File: src/rtl/l1_data_mem_responder_if.sv
// rtl/l1_data_mem_responder_if.sv - cache-side and memory-side bus bundle for l1_data_mem_responder
//
// Cache side : iDATA_REQ/oDATA_LOCK request handshake with ORDER/MASK/RW/ADDR/DATA fields,
//              oDATA_VALID/oDATA_DATA response beats.
// Memory side: oMEM_REQ/iMEM_BUSY issue handshake with RW/ADDR/BE/DATA fields,
//              iMEM_VALID/iMEM_DATA in-order responses.
// Status     : oERROR sticky protocol-error flag.
// slave  = responder view, master = cache + memory environment view.
interface l1_data_mem_responder_if;
    logic        iDATA_REQ;
    logic        oDATA_LOCK;
    logic [1:0]  iDATA_ORDER;
    logic [3:0]  iDATA_MASK;
    logic        iDATA_RW;
    logic [31:0] iDATA_ADDR;
    logic [31:0] iDATA_DATA;
    logic        oDATA_VALID;
    logic [63:0] oDATA_DATA;
    logic        oMEM_REQ;
    logic        iMEM_BUSY;
    logic        oMEM_RW;
    logic [31:0] oMEM_ADDR;
    logic [7:0]  oMEM_BE;
    logic [63:0] oMEM_DATA;
    logic        iMEM_VALID;
    logic [63:0] iMEM_DATA;
    logic        oERROR;

    modport slave (
        input  iDATA_REQ, iDATA_ORDER, iDATA_MASK, iDATA_RW, iDATA_ADDR, iDATA_DATA,
        input  iMEM_BUSY, iMEM_VALID, iMEM_DATA,
        output oDATA_LOCK, oDATA_VALID, oDATA_DATA,
        output oMEM_REQ, oMEM_RW, oMEM_ADDR, oMEM_BE, oMEM_DATA, oERROR
    );

    modport master (
        output iDATA_REQ, iDATA_ORDER, iDATA_MASK, iDATA_RW, iDATA_ADDR, iDATA_DATA,
        output iMEM_BUSY, iMEM_VALID, iMEM_DATA,
        input  oDATA_LOCK, oDATA_VALID, oDATA_DATA,
        input  oMEM_REQ, oMEM_RW, oMEM_ADDR, oMEM_BE, oMEM_DATA, oERROR
    );
endinterface

File: src/rtl/l1_data_mem_responder.sv
// rtl/l1_data_mem_responder.sv - in-order memory responder for the L1 data cache data-memory port
//
// Ports:
//   iCLOCK      clock
//   inRESET     asynchronous active-low reset (also clears the drain counter)
//   iRESET_SYNC synchronous reset; memory requests already issued are drained and discarded
//   bus         l1_data_mem_responder_if.slave: cache request/response, memory issue/response, oERROR
// Requests are queued, issued to memory from the queue head, and each memory response is returned
// to the cache one cycle later as a 64b read beat or a zero write ack.
module l1_data_mem_responder #(
    parameter int P_QUEUE_DEPTH     = 8,
    parameter int P_MAX_OUTSTANDING = 8
) (
    input  logic                     iCLOCK,
    input  logic                     inRESET,
    input  logic                     iRESET_SYNC,
    l1_data_mem_responder_if.slave   bus
);
    localparam int PW = $clog2(P_QUEUE_DEPTH);
    localparam int CW = PW + 1;
    localparam int TW = (P_MAX_OUTSTANDING > 1) ? $clog2(P_MAX_OUTSTANDING) : 1;

    typedef struct packed {
        logic        rw;
        logic [1:0]  order;
        logic [31:0] addr;
        logic [3:0]  mask;
        logic [31:0] data;
    } req_t;

    typedef enum logic {ST_RUN, ST_DRAIN} state_t;

    req_t          q_mem [P_QUEUE_DEPTH];
    logic [PW-1:0] wr_ptr, rd_ptr;
    logic [CW-1:0] count;

    // One RW bit per issued-but-unanswered request, so responses know whether to carry data.
    logic          tag_mem [P_MAX_OUTSTANDING];
    logic [TW-1:0] tag_wr, tag_rd;

    logic [3:0]    outstanding;
    logic [3:0]    drain;
    state_t        state;

    req_t          head;
    logic          push, pop, fwd, spurious;
    logic [3:0]    ost_nxt;
    logic          unused_head;

    assign head = q_mem[rd_ptr];

    // ORDER and the low address bits travel with the request for debug visibility only.
    assign unused_head = ^{head.order, head.addr[1:0]};

    assign bus.oDATA_LOCK = (count == CW'(P_QUEUE_DEPTH)) || (state == ST_DRAIN) || iRESET_SYNC;
    assign push           = bus.iDATA_REQ && !bus.oDATA_LOCK;

    assign bus.oMEM_REQ   = (count != '0) && (state == ST_RUN) &&
                            (outstanding < 4'(P_MAX_OUTSTANDING));
    assign pop            = bus.oMEM_REQ && !bus.iMEM_BUSY;

    assign bus.oMEM_RW    = head.rw;
    assign bus.oMEM_ADDR  = {head.addr[31:3], 3'h0};
    assign bus.oMEM_BE    = head.rw      ? 8'hFF :
                            head.addr[2] ? {head.mask, 4'h0} : {4'h0, head.mask};
    assign bus.oMEM_DATA  = head.rw      ? 64'h0 :
                            head.addr[2] ? {head.data, 32'h0} : {32'h0, head.data};

    // A response is only ours to forward while running with something outstanding; with
    // nothing outstanding and nothing to drain it is a protocol violation.
    assign fwd      = bus.iMEM_VALID && (state == ST_RUN) && (outstanding != 4'd0);
    assign spurious = bus.iMEM_VALID && (outstanding == 4'd0) && (drain == 4'd0);
    assign ost_nxt  = outstanding + 4'(pop) - 4'(fwd);

    function automatic logic [TW-1:0] tag_next(input logic [TW-1:0] p);
        return (p == TW'(P_MAX_OUTSTANDING - 1)) ? '0 : p + TW'(1);
    endfunction

    always_ff @(posedge iCLOCK) begin
        if (push) begin
            q_mem[wr_ptr] <= '{rw: bus.iDATA_RW, order: bus.iDATA_ORDER, addr: bus.iDATA_ADDR,
                               mask: bus.iDATA_MASK, data: bus.iDATA_DATA};
        end
        if (pop) begin
            tag_mem[tag_wr] <= head.rw;
        end
    end

    always_ff @(posedge iCLOCK or negedge inRESET) begin
        if (!inRESET) begin
            wr_ptr          <= '0;
            rd_ptr          <= '0;
            count           <= '0;
            tag_wr          <= '0;
            tag_rd          <= '0;
            outstanding     <= 4'd0;
            drain           <= 4'd0;
            state           <= ST_RUN;
            bus.oDATA_VALID <= 1'b0;
            bus.oDATA_DATA  <= 64'h0;
            bus.oERROR      <= 1'b0;
        end else if (iRESET_SYNC) begin
            wr_ptr          <= '0;
            rd_ptr          <= '0;
            count           <= '0;
            tag_wr          <= '0;
            tag_rd          <= '0;
            outstanding     <= 4'd0;
            bus.oDATA_VALID <= 1'b0;
            bus.oDATA_DATA  <= 64'h0;
            bus.oERROR      <= 1'b0;
            if (state == ST_RUN) begin
                // Memory still owes us these answers; swallow them before accepting new work.
                drain <= ost_nxt;
                state <= (ost_nxt != 4'd0) ? ST_DRAIN : ST_RUN;
            end else if (bus.iMEM_VALID) begin
                drain <= drain - 4'd1;
                if (drain == 4'd1) state <= ST_RUN;
            end
        end else begin
            if (push) wr_ptr <= wr_ptr + PW'(1);
            if (pop) begin
                rd_ptr <= rd_ptr + PW'(1);
                tag_wr <= tag_next(tag_wr);
            end
            count       <= count + CW'(push) - CW'(pop);
            outstanding <= ost_nxt;

            if (fwd) begin
                tag_rd         <= tag_next(tag_rd);
                bus.oDATA_DATA <= tag_mem[tag_rd] ? bus.iMEM_DATA : 64'h0;
            end
            bus.oDATA_VALID <= fwd;

            if (spurious) bus.oERROR <= 1'b1;

            if ((state == ST_DRAIN) && bus.iMEM_VALID) begin
                drain <= drain - 4'd1;
                if (drain == 4'd1) state <= ST_RUN;
            end
        end
    end
endmodule

File: src/flat_wrapper.sv
// flat-port wrapper written by rule: the top's interface ports become plain ports
module l1_data_mem_responder_flat 
#(
    parameter int P_QUEUE_DEPTH     = 8,
    parameter int P_MAX_OUTSTANDING = 8
)
  (iCLOCK, inRESET, iRESET_SYNC, bus_iDATA_REQ, bus_iDATA_ORDER, bus_iDATA_MASK, bus_iDATA_RW, bus_iDATA_ADDR, bus_iDATA_DATA, bus_iMEM_BUSY, bus_iMEM_VALID, bus_iMEM_DATA, bus_oDATA_LOCK, bus_oDATA_VALID, bus_oDATA_DATA, bus_oMEM_REQ, bus_oMEM_RW, bus_oMEM_ADDR, bus_oMEM_BE, bus_oMEM_DATA, bus_oERROR);
  l1_data_mem_responder_if bus_i ();
  input  logic iCLOCK;
  input  logic inRESET;
  input  logic iRESET_SYNC;
  input wire logic [$bits(bus_i.iDATA_REQ)-1:0] bus_iDATA_REQ;
  input wire logic [$bits(bus_i.iDATA_ORDER)-1:0] bus_iDATA_ORDER;
  input wire logic [$bits(bus_i.iDATA_MASK)-1:0] bus_iDATA_MASK;
  input wire logic [$bits(bus_i.iDATA_RW)-1:0] bus_iDATA_RW;
  input wire logic [$bits(bus_i.iDATA_ADDR)-1:0] bus_iDATA_ADDR;
  input wire logic [$bits(bus_i.iDATA_DATA)-1:0] bus_iDATA_DATA;
  input wire logic [$bits(bus_i.iMEM_BUSY)-1:0] bus_iMEM_BUSY;
  input wire logic [$bits(bus_i.iMEM_VALID)-1:0] bus_iMEM_VALID;
  input wire logic [$bits(bus_i.iMEM_DATA)-1:0] bus_iMEM_DATA;
  output wire logic [$bits(bus_i.oDATA_LOCK)-1:0] bus_oDATA_LOCK;
  output wire logic [$bits(bus_i.oDATA_VALID)-1:0] bus_oDATA_VALID;
  output wire logic [$bits(bus_i.oDATA_DATA)-1:0] bus_oDATA_DATA;
  output wire logic [$bits(bus_i.oMEM_REQ)-1:0] bus_oMEM_REQ;
  output wire logic [$bits(bus_i.oMEM_RW)-1:0] bus_oMEM_RW;
  output wire logic [$bits(bus_i.oMEM_ADDR)-1:0] bus_oMEM_ADDR;
  output wire logic [$bits(bus_i.oMEM_BE)-1:0] bus_oMEM_BE;
  output wire logic [$bits(bus_i.oMEM_DATA)-1:0] bus_oMEM_DATA;
  output wire logic [$bits(bus_i.oERROR)-1:0] bus_oERROR;
  assign bus_i.iDATA_REQ = bus_iDATA_REQ;
  assign bus_i.iDATA_ORDER = bus_iDATA_ORDER;
  assign bus_i.iDATA_MASK = bus_iDATA_MASK;
  assign bus_i.iDATA_RW = bus_iDATA_RW;
  assign bus_i.iDATA_ADDR = bus_iDATA_ADDR;
  assign bus_i.iDATA_DATA = bus_iDATA_DATA;
  assign bus_i.iMEM_BUSY = bus_iMEM_BUSY;
  assign bus_i.iMEM_VALID = bus_iMEM_VALID;
  assign bus_i.iMEM_DATA = bus_iMEM_DATA;
  assign bus_oDATA_LOCK = bus_i.oDATA_LOCK;
  assign bus_oDATA_VALID = bus_i.oDATA_VALID;
  assign bus_oDATA_DATA = bus_i.oDATA_DATA;
  assign bus_oMEM_REQ = bus_i.oMEM_REQ;
  assign bus_oMEM_RW = bus_i.oMEM_RW;
  assign bus_oMEM_ADDR = bus_i.oMEM_ADDR;
  assign bus_oMEM_BE = bus_i.oMEM_BE;
  assign bus_oMEM_DATA = bus_i.oMEM_DATA;
  assign bus_oERROR = bus_i.oERROR;
  l1_data_mem_responder #(.P_QUEUE_DEPTH(P_QUEUE_DEPTH), .P_MAX_OUTSTANDING(P_MAX_OUTSTANDING)) u_core (.iCLOCK(iCLOCK), .inRESET(inRESET), .iRESET_SYNC(iRESET_SYNC), .bus(bus_i));
endmodule
File: config.mk
export PLATFORM = asap7
export DESIGN_NAME = l1_data_mem_responder_flat
export DESIGN_NICKNAME = d
export VERILOG_FILES = /design/src/rtl/l1_data_mem_responder_if.sv /design/src/rtl/l1_data_mem_responder.sv /design/src/flat_wrapper.sv
export SDC_FILE = /design/constraint.sdc
export NUM_CORES = 1
export LEC_CHECK = 0
export BUFFER_PORTS_ARGS = -buffer_cell BUFx2_ASAP7_75t_R
export CORE_MARGIN = 0.5
export CORE_UTILIZATION = 54
export CORNER = TC
export DETAILED_ROUTE_END_ITERATION = 16
export PLACE_DENSITY = 0.82
export SLEW_MARGIN = 20
export SYNTH_ARGS = -nofsm -noshare
export SYNTH_HDL_FRONTEND = slang
export SYNTH_SLANG_ARGS = --single-unit
File: constraint.sdc
# times in ps, capacitances in fF
create_clock -name iCLOCK -period 350 [get_ports iCLOCK]
set_input_delay 17.5 -clock iCLOCK [delete_from_list [all_inputs] [get_ports iCLOCK]]
set_output_delay 17.5 -clock iCLOCK [all_outputs]
set_load 3 [all_outputs]
==> results of run 1 <==
power breakdown:
part	switching (µW)	total [µW]	leakage [µW]	internal, µW
clock network	754	1540	0.0211	791
registers	178	2620	0.131	2450
logic	1000	2410	0.418	1400
logic make-up after synthesis:
family | Yosys count
adder cells (fa/ha/maj) | 2
AND/OR/NAND/NOR | 1042
buffers and inverters | 560
AO/OA/AOI/OAI | 1049
XOR/XNOR | 13
flip-flops | 635
other | 2
sequential cells by signal, summed over array words and instances, names as in the netlist, 3 cells and up:
register               count
u_core.tag_wr              3
u_core.q_mem             536
u_core.rd_ptr              3
u_core.tag_rd              3
u_core.bus.oDATA_DATA     64
u_core.count               4
u_core.wr_ptr              3
u_core.drain               4
u_core.outstanding         4
u_core.tag_mem             8
layout make-up:
| type | count | area share |
|---|---|---|
| inverter | 298 | 0.02492 |
| tap | 261 | 0.01432 |
| timing repair buffer | 1029 | 0.1803 |
| clock buffer | 52 | 0.02473 |
| sequential | 635 | 0.3635 |
| multi-input combinational | 2106 | 0.3825 |
| tie | 94 | 0.007739 |
| clock inverter | 9 | 0.002003 |
critical path, stage by stage, from the launching register on:
cell	delay, ps
DFFASRHQNx1	61
BUFx6f	23
BUFx6f	18
BUFx6f	17
OA211x2	36
OR3x1	33
OA211x2	61
BUFx6f	34
AND2x4	23
BUFx6f	17
repair_timing:
action	in CTS	in global routing
resized for setup	160	179
setup buffers	22	19
pin swaps	31	56
cloned	19	18
hold buffers	542	0
endpoints found under the hold margin	656	0
endpoints found under the setup margin	107	244
how the worst min path moves through the flow:
stage | startpoint | endpoint | slack [ps]
3_3_place_gp | inRESET | u_core.bus.oDATA_DATA[10]$_DFFE_PN0P_ | 39
3_5_place_dp | inRESET | u_core.bus.oDATA_DATA[10]$_DFFE_PN0P_ | 39
4_1_cts | bus_iDATA_ADDR[10] | u_core.q_mem[6][46]$_DFFE_PP_ | 2
2_1_floorplan | inRESET | u_core.bus.oDATA_DATA[0]$_DFFE_PN0P_ | -4
5_1_grt | bus_iDATA_ADDR[25] | u_core.q_mem[6][61]$_DFFE_PP_ | 0.5
6_report | bus_iDATA_DATA[11] | u_core.q_mem[0][11]$_DFFE_PP_ | 6
stage by stage:
step | util | setup TNS [ps] | area, µm² | setup WS [ps]
CTS | 0.6598 | -6016 | 520.3 | -72.83
finish | 0.6738 | -7336 | 531.3 | -91.25
detailed placement | 0.5770 | 0 | 454.9 | 0.2219
global placement | 0.5770 | 0 | 454.9 | 5.101
global route | 0.6738 | -8707 | 531.3 | -102.4
floorplan | - | -17.29 | 431.5 | -17.29
placed cells by master (no fill, tap or decap), types with 3 or more instances in the layout:
cell and count:
BUFx2 782, DFFHQNx1 544, NAND2x1 421, AO21x1 419, INVx1 293, OA21x2 276
NOR2x1 271, OA211x2 211, AND2x2 122, BUFx6f 111, DFFASRHQNx1 91, TIEHIx1 91
OR3x1 83, OAI21x1 71, BUFx3 70, OR2x2 67, AO32x1 64, BUFx16f 41
BUFx12f 31, AND2x4 25, BUFx4f 19, AND3x1 17, XNOR2x2 13, BUFx10 9
BUFx8 7, NAND2x2 6, AOI21x1 6, OR5x1 5, OR4x1 5, BUFx24 5
INVx3 4, NOR3x1 4, NOR2x2 4, INVx5 4, BUFx4 4, AND5x1 3
TIELOx1 3
per-layer routing:
metal,track usage,part of all wire,up-vias
M7,0,0,-
M6,0,0,0
M5,0.02657,0.029,2
M4,0.03545,0.14,322
M3,0.2761,0.48,2871
M2,0.3354,0.35,17886
M1,-,-,12608
==> impl_results.md, run 1 <==
* Status: finished with violations
* Failing checks: setup timing
* Routed len/inst at 2.348 µm
* Least-Margin Pin Slew at 170.7 ps
* Crit path launch type: register
* Simple-gate share of the synthesized area at 0.2152
* Inserted Clock Buffers at 35
* Final setup viols at 105
* Layout fillers at 3491
* Total wire length at 10530 µm
* Endpoint class of the critical path: primary output
* Count leader, synth: DFFHQNx1
* Hold Crit Depth at 5
* CTS tree: built
* R2r worst-path depth at 8
* Largest net degree at the start of global routing at around 120
* Area Growth Syn to Fin at 24.28%
* Post-synthesis cell type count at 33
* Drt first pass iters at 5
* Die span in y at 29.14 µm
* Multi-input logic area at 203.2 µm²
* Synth cell count leaders: DFFHQNx1 (544), NAND2x1 (427), AO21x1 (419)
* Hold Path Class: in2reg
* DRC Markers at 0
* XOR/XNOR share of the synthesized area at 0.004877
* Cell Area, Synth at 427.5 µm²
* Final Hold Fails at 0
* Gr ovfl total at 0
* Clk slew on worst S/H paths at 22 ps
* Yosys reg bits at 635
* Predominant post-synthesis flop cell: DFFHQNx1
* Area share of fa/ha/maj cells after synthesis at 0.0009549
* WL M4 at 1516 µm
* Starting Density at 0.5422
* PwrDens at 12380 nW/µm²
* RSZ-0062 raised after global routing: yes
* Register area share after synthesis at 0.4518
* Final #Nets at between 4000 and 5000
* CP max FO at 8
* Reg-to-Reg Start: u_core.count[1]$_DFF_PN0_
* Post-placement cell count at around 3800
* Register area at 193.1 µm²
* Share of cells above drive strength 1 at 0.4324
* FP Rows at around 100
* Count of pins over their slew limit at 0
* Yosys top cell area share at 0.3711
* Clock skew at 9.520 ps
* Cell taking the most area after synthesis: DFFHQNx1
* Rel. slew slack at 0.4666
* Clock Tree Buf Depth at 3
* Final GP Congestion at between 0.5 and 0.6
* Mapped Cells at 3303
* Global-route wire length before repair at 15380 µm
* # H-tree levels at 2
* Main combinational cell family by area after synthesis: compound AO/OA/AOI/OAI gates
* Warnings, synthesis at 1
* Final Non-Filler Cells at 4484
* Routed Antenna Nets at 0
* I/O pins at around 310
* Root Driver: BUFx8
* Die ar. at 848.9 µm²
* Worst EP required at 333 ps
* Crit path to: bus_oMEM_DATA[52]
* Core Box Area at 788.5 µm²
* Final Power at 6575 µW
* Reg2Reg Setup Slack at -2 ps
* Min Tclk post-route at 441.2 ps
* GR Util All Layers at 0.1379
* Fmax at about 2300 MHz
* LEAKAGE at 0.5700 µW
* Async set-reset flop share out of synthesis at 0.1433
* WHS at 5.657 ps
* Clk sink count at 635
* Clock insertion delay at the later pin of the skew report at about 93 ps
* Final period utilization at 1.261
* Synthesized area per cell at 0.1294 µm²
* Compound-Gate Fraction of Synth Area at 0.2485
* DRT M2 WL at ~3700 µm
* Worst vdd ir at 0.005226 V
* Critical path arrival at 424 ps
* Chip width at 29.14 µm
* Worst setup startpoint: u_core.rd_ptr[0]$_DFFE_PN0P_
* Max cap viols at 0
* Port bufs at 306
* Crit Path Class: reg2out
* Synth area leaders: DFFHQNx1 (37%), NAND2x1 (8.7%), AO21x1 (8.6%)
* Crit path setup slack, layout at -91.25 ps
* Vias in the first global route at 29170
* Routed via count at roughly 34000
* Vias per inst at between 7 and 8
* Crit Reg-Reg Endpoint: u_core.q_mem[3][61]$_DFFE_PP_
* DR WL M3 at 5052 µm
* Post-DP HPWL at roughly 5400 µm
* Ant diodes at 0
* DRT iter0 DRCs at 793
Note: power is estimated with default switching activity, not from simulation.
==> run 2, diff against run 1 <==
--- a/config.mk
+++ b/config.mk
@@ -10,7 +10,7 @@
 export CORE_UTILIZATION = 54
 export CORNER = TC
 export DETAILED_ROUTE_END_ITERATION = 16
-export PLACE_DENSITY = 0.82
+export PLACE_DENSITY = 0.78
 export SLEW_MARGIN = 20
 export SYNTH_ARGS = -nofsm -noshare
 export SYNTH_HDL_FRONTEND = slang
==> run 2 against run 1 <==
  * The run still ends with setup timing unresolved
  * Combinational power is 8% lower
  * Cell area is 2.4% lower
  * Die area stayed put
  * Power is 1.4% lower
  * Register-to-register slack worse by 5 ps
  * Clock skew is 1.1 ps lower
  * Sequential cell count stayed put
  * Non-clock buffer count is 50 lower
  * Utilization is 1.6 points lower
  * Count of clock-buffer cells in the layout is 6 higher
  * First-iteration DRC count is 2.8% lower
  * Wire length is 7.1% lower
==> impl_results.md, run 2 (synthesis results as in run 1) <==
* Status: finished with violations
* Failing checks: setup timing
* Clk sink count at around 640
* CP max FO at 32
* Area Growth Syn to Fin at 21.24%
* Register area at roughly 190 µm²
* Crit path setup slack, layout at -90.53 ps
* Inserted Clock Buffers at 35
* Max cap viols at 0
* GR Util All Layers at 0.1326
* Largest net degree at the start of global routing at 126
* Count of pins over their slew limit at 0
* Clock power frac at 0.253
* R2r worst-path depth at 8
* PwrDens at 12510 nW/µm²
* FP Rows at ~100
* Crit path launch type: register
* Internal Power at 4617 µW
* Min Tclk post-route at 440.5 ps
* Vias per inst at 7.339
* Total wire length at 9782 µm
* Clock skew at 8.379 ps
* RSZ-0062 raised after global routing: yes
* Routed via count at 32565
* Worst vdd ir at just under 0.005 V
* Critical path arrival at 423 ps
* Seq pwr share at 0.404
* LEAKAGE at 0.5338 µW
* Clock insertion delay at the later pin of the skew report at 93 ps
* Rel. slew slack at 0.3522
* Least-Margin Pin Slew at 207.3 ps
* Crit Path Class: reg2out
* Finished Core Util at 0.6573
* DRT iter0 DRCs at ~770
* Post-DP HPWL at 5437 µm
* Gr ovfl total at 0
* # H-tree levels at 2
* Die ar. at 848.9 µm²
* Share of cells above drive strength 1 at 0.4239
* Crit Reg-Reg Endpoint: u_core.q_mem[6][8]$_DFFE_PP_
* Most common cell after layout, fill and taps aside: BUFx2
* Global-route wire length before repair at 14840 µm
* Final setup viols at roughly 120
* Die span in y at roughly 30 µm
* Vias in the first global route at 28765
* I/O pins at 314
* Port bufs at 306
* Sw Ratio at 0.2879
* Reg2Reg Setup Slack at -7 ps
* Chip width at 29.14 µm
* Comb power frac at 0.342
* Layout fillers at about 3800
* Clock Tree Buf Depth at 3
* Clk slew on worst S/H paths at 19 ps
* Fmax at 2270 MHz
* Ant diodes at 0
* Final #Nets at 4293
* Hold Path Class: in2reg
* Final period utilization at 1.259
* Worst EP required at between 300 and 400 ps
* Reg-to-Reg Start: u_core.count[2]$_DFF_PN0_
* Final Hold Fails at 0
* Core Box Area at ~790 µm²
* Routed len/inst at approximately 2.2 µm
* Worst hold endpoint: u_core.q_mem[0][13]$_DFFE_PP_
* Drt first pass iters at 4
* Endpoint class of the critical path: primary output
* Largest reg by FF count: u_core.q_mem
* Most frequent cells in the layout: BUFx2 (818), DFFHQNx1 (544), NAND2x1 (423)
* Biggest regs: u_core.q_mem (536), u_core.bus.oDATA_DATA (64), u_core.tag_mem (8)
* DRC Markers at 0
* Largest register FFs at 536
* Final GP Congestion at around 0.56
* Switch Pwr at 1867 µW
* Routed Antenna Nets at 0
* Hold Crit Depth at 5
* Root Driver: BUFx8
* CTS tree: built
* Starting Density at 0.5422
* Setup TNS at -7889 ps
* Hold path startpoint: bus_iDATA_DATA[13]
* Multi-input logic area at between 200 and 250 µm²
* WHS at 5.992 ps
==> run 2: worst max path at each step <==
stage                                 start                         to  slack [ps]  cells past startpoint
6_report       u_core.rd_ptr[1]$_DFFE_PN0P_          bus_oMEM_DATA[39]         -91                      9
2_1_floorplan     u_core.count[1]$_DFF_PN0_  u_core.count[2]$_DFF_PN0_         -17                      9
3_5_place_dp   u_core.rd_ptr[0]$_DFFE_PN0P_          bus_oMEM_DATA[39]          11                      7
4_1_cts        u_core.rd_ptr[1]$_DFFE_PN0P_          bus_oMEM_DATA[39]         -85                      9
5_1_grt        u_core.rd_ptr[1]$_DFFE_PN0P_          bus_oMEM_DATA[33]        -104                      9
3_3_place_gp   u_core.rd_ptr[0]$_DFFE_PN0P_          bus_oMEM_DATA[34]          14                      7
==> run 2: worst max-delay path: stages, from the launching register on <==
cell and delay (ps):
DFFASRHQNx1 65, BUFx6f 26, BUFx12f 19, NAND2x1 9, OA211x2 37, OR3x1 37
OA211x2 44, BUFx12f 24, AND2x2 30, BUFx2 23
==> run 2: layer usage <==
layer / global-route usage / up-vias / wire length, µm
M3: 0.2719 / 2313 / 4727
M1: - / 12512 / -
M4: 0.03189 / 295 / 1192
M7: 0.0007190 / - / 7
M2: 0.3209 / 17437 / 3637
M6: 0.00007491 / 4 / 0
M5: 0.02060 / 4 / 217
==> run 2: through the flow <==
stage                     instances  worst slack (ps)  total power [µW]  area (µm²)
after floorplan                3395            -17.29              4212       431.5
after global placement         3810             13.65              4621       455.9
after detailed placement       3810             11.09              4635       455.9
after CTS                      4421            -84.61              6438       514.0
after global routing           4437            -103.8              6646       518.3
final                          4437            -90.53              6484       518.3
==> run 2: timing repair <==
item / 4_1_cts / 5_1_grt
gates cloned: 3 / 9
hold buffers: 538 / 0
endpoints found under the hold margin: 662 / 0
setup buffers: 7 / 8
endpoints found under the setup margin: 102 / 133
gates resized for setup: 64 / 45
pin swaps: 24 / 7
==> run 2: layout make-up <==
cell class,count,share of cell area
repair inverters,1,0.0001688
multi-input cells,2106,0.3887
clock inverters,5,0.0007033
tie cells,94,0.007933
inverters,298,0.02549
repair buffers,979,0.1609
clock buffers,58,0.02878
flip-flops and latches,635,0.3726
well taps,261,0.01468
==> run 2: power by group through the flow <==
stage / logic, µW / clock network [µW] / registers [µW]
after floorplan: 1540 / 0 / 2680
after CTS: 2170 / 1650 / 2630
after detailed placement: 1950 / 0 / 2690
after global routing: 2310 / 1700 / 2630
final: 2220 / 1640 / 2620
after global placement: 1930 / 0 / 2690
==> run 3, diff against run 2 <==
--- a/config.mk
+++ b/config.mk
@@ -10,6 +10,7 @@
 export CORE_UTILIZATION = 54
 export CORNER = TC
 export DETAILED_ROUTE_END_ITERATION = 16
+export MAX_ROUTING_LAYER = M5
 export PLACE_DENSITY = 0.78
 export SLEW_MARGIN = 20
 export SYNTH_ARGS = -nofsm -noshare
==> run 3 against run 2 <==
  * The flow still finishes with violations (setup timing)
  * Fmax is 0.63% lower
  * Clock power is 2% lower
  * Register-to-register slack gained 2 ps
  * Critical path depth did not move
  * Die area did not move
  * Cell area rose by 1.8%
  * Sequential cell count stayed put
  * Sequential power is essentially flat
  * Utilization up 1.2 points
  * Cell count is 0.68% higher
==> impl_results.md, run 3 (synthesis results as in run 1) <==
* Clock skew at about 10 ps
* Reg-to-Reg Start: u_core.count[2]$_DFF_PN0_
* Max cap viols at 0
* Status: finished with violations
* Failing checks: setup timing
* WL M4 at ~1400 µm
* Post-placement cell count at 3802
* Core Box Area at 788.5 µm²
* Starting Density at 0.5422
* Port bufs at 306
* Global-route wire length before repair at 15100 µm
* Crit path launch type: register
* Rel. slew slack at 0.3174
* Final Power at approximately 6500 µW
* Biggest regs: u_core.q_mem (536), u_core.bus.oDATA_DATA (64), u_core.tag_mem (8)
* Hold Path Class: in2reg
* Vias per inst at 7.396
* CP Cell Sequence: BUFx6f -> BUFx16f -> NAND2x1 -> OA211x2 -> OR5x1 -> NAND2x1 -> BUFx10 -> AND2x2 -> BUFx2
* Routed Antenna Nets at 0
* Least-Margin Pin Slew at about 220 ps
* LEAKAGE at 0.5608 µW
* Final GP Congestion at 0.6030
* RSZ-0062 raised after global routing: yes
* Hold Crit Depth at 5
* Switch Pwr at 1900 µW
* Comb power frac at 0.353
* Hold path startpoint: bus_iDATA_DATA[3]
* I/O pins at 314
* Sw Ratio at 0.2912
* Most common cell after layout, fill and taps aside: BUFx2
* # H-tree levels at 2
* DRT M2 WL at 3713 µm
* GR Util All Layers at 0.1754
* Final Hold Fails at 0
* Seq pwr share at 0.402
* Area Growth Syn to Fin at 23.39%
* Largest net degree at the start of global routing at 91
* R2r worst-path depth at 8
* Final #Nets at around 4300
* Clock power frac at 0.245
* CP peak stage delay at roughly 60 ps
* FP Rows at 104
* Slowest CP cell: DFFASRHQNx1
* Crit Reg-Reg Endpoint: u_core.q_mem[2][49]$_DFFE_PP_
* Clk sink count at 635
* Worst hold endpoint: u_core.q_mem[2][3]$_DFFE_PP_
* Final period utilization at 1.267
* CP max FO at 32
* Placed cell areas at 455.3 µm²
* Drt first pass iters at 6
* Total wire length at 10300 µm
* Count of pins over their slew limit at 0
* CP top delay family: simple AND/OR/NAND/NOR gates
* Routed via count at 33040
* Worst EP required at between 300 and 400 ps
* Inserted Clock Buffers at 35
* PwrDens at 12370 nW/µm²
* DRC Markers at 0
* Min Tclk post-route at 443.3 ps
* Clk slew on worst S/H paths at 22 ps
* Gr ovfl total at 0
* DR WL M3 at 4975 µm
* Chip width at 29.14 µm
* DRT iter0 DRCs at 912
* Crit path setup slack, layout at -93.34 ps
* Share of cells above drive strength 1 at 0.4303
* Crit Path Class: reg2out
* Fmax at around 2300 MHz
* Largest register FFs at 536
* Final setup viols at 104
* CTS tree: built
* CP dominant cell by count: NAND2x1
* CP bufs+invs at 4
* Post-DP HPWL at 5303 µm
* Reg2Reg Setup Slack at -4 ps
* Ant diodes at 0
* Endpoint class of the critical path: primary output
* Routed len/inst at 2.305 µm
* Most frequent cells in the layout: BUFx2 (803), DFFHQNx1 (544), NAND2x1 (418), AO21x1 (418), INVx1 (293)
* Die ar. at 848.9 µm²
* Critical path arrival at 426 ps
* Die span in y at 29.14 µm
* Largest reg by FF count: u_core.q_mem
* Final Non-Filler Cells at roughly 4500
* Root Driver: BUFx8
* Clock insertion delay at the later pin of the skew report at ~94 ps
* Vias in the first global route at a little under 30000
* Clock Tree Buf Depth at 3
* Internal Power at around 4600 µW
* CP Depth at 9
* Pre-CTS WS at roughly 8.2 ps
* Worst vdd ir at 0.005579 V
* Final Instance Area at between 500 and 600 µm²
==> run 3: cell count changes in the layout (fill, tap and decap cells not counted), moves of 3 or more <==
cell | before | now
BUFx12f | 10 | 29
BUFx16f | 36 | 42
BUFx2 | 818 | 803
BUFx3 | 72 | 65
BUFx4 | 0 | 3
BUFx4f | 8 | 11
BUFx6f | 62 | 85
NAND2x1 | 423 | 418
NAND2x2 | 4 | 9
NOR2x1 | 274 | 271
NOR2x2 | 1 | 4
==> run 3: timing repair <==
item	in CTS	in global routing
resized for setup	87	156
endpoints found under the setup margin	102	155
pin swaps	3	41
gates cloned	6	31
setup buffers	5	27
hold endpoints to repair	659	0
hold buffers	536	0
==> run 3: through the flow <==
step	hold slack (ps)	TNS (ps)	util
after floorplan	-3.663	-17.29	-
after global placement	38.29	0	0.5775
after detailed placement	39.84	0	0.5775
after global routing	1.028	-8558	0.6690
after CTS	1.970	-7698	0.6524
final	5.912	-7247	0.6690
==> run 3: layout make-up <==
type / instances / area [µm²]
clock buffers: 54 / 13.89
clock inverters: 9 / 0.7290
fillers: 3768 / 261.0
inverters: 298 / 13.50
multi-input cells: 2106 / 202.2
flip-flops and latches: 635 / 193.1
well taps: 261 / 7.611
tie cells: 94 / 4.112
repair buffers: 1010 / 92.28
==> run 3: worst max-delay path by stage <==
stage                                       from                            end  slack, ps
floorplan              u_core.count[1]$_DFF_PN0_      u_core.count[2]$_DFF_PN0_        -17
global placement    u_core.rd_ptr[0]$_DFFE_PN0P_              bus_oMEM_DATA[33]         12
detailed placement     u_core.count[2]$_DFF_PN0_  u_core.q_mem[3][41]$_DFFE_PP_          8
CTS                 u_core.rd_ptr[1]$_DFFE_PN0P_              bus_oMEM_DATA[37]        -90
global route        u_core.rd_ptr[1]$_DFFE_PN0P_              bus_oMEM_DATA[10]       -101
finish              u_core.rd_ptr[1]$_DFFE_PN0P_              bus_oMEM_DATA[10]        -93
==> run 3: power by group through the flow <==
stage / Clock (µW) / Sequential (µW) / Combinational [µW]
global route: 1660 / 2630 / 2390
detailed placement: 0 / 2690 / 1940
CTS: 1590 / 2630 / 2190
finish: 1600 / 2620 / 2310
floorplan: 0 / 2680 / 1540
global placement: 0 / 2690 / 1920
==> run 3: worst register-to-register path: stages (launching register included) <==
cell,delay [ps]
DFFASRHQNx1,66
AND3x1,28
AOI211x1,26
BUFx3,32
AND3x2,39
BUFx24,31
NOR2x1,76
AO21x1,28
BUFx2,20
==> run 3: routing by layer <==
| layer | global-route usage | part of all wire | vias up |
|---|---|---|---|
| M1 | - | - | 12572 |
| M2 | 0.3279 | 0.36 | 17748 |
| M3 | 0.2765 | 0.48 | 2470 |
| M4 | 0.03044 | 0.13 | 250 |
| M5 | 0.02239 | 0.025 | 0 |
| M6 | - | 0 | 0 |
| M7 | - | 0 | - |
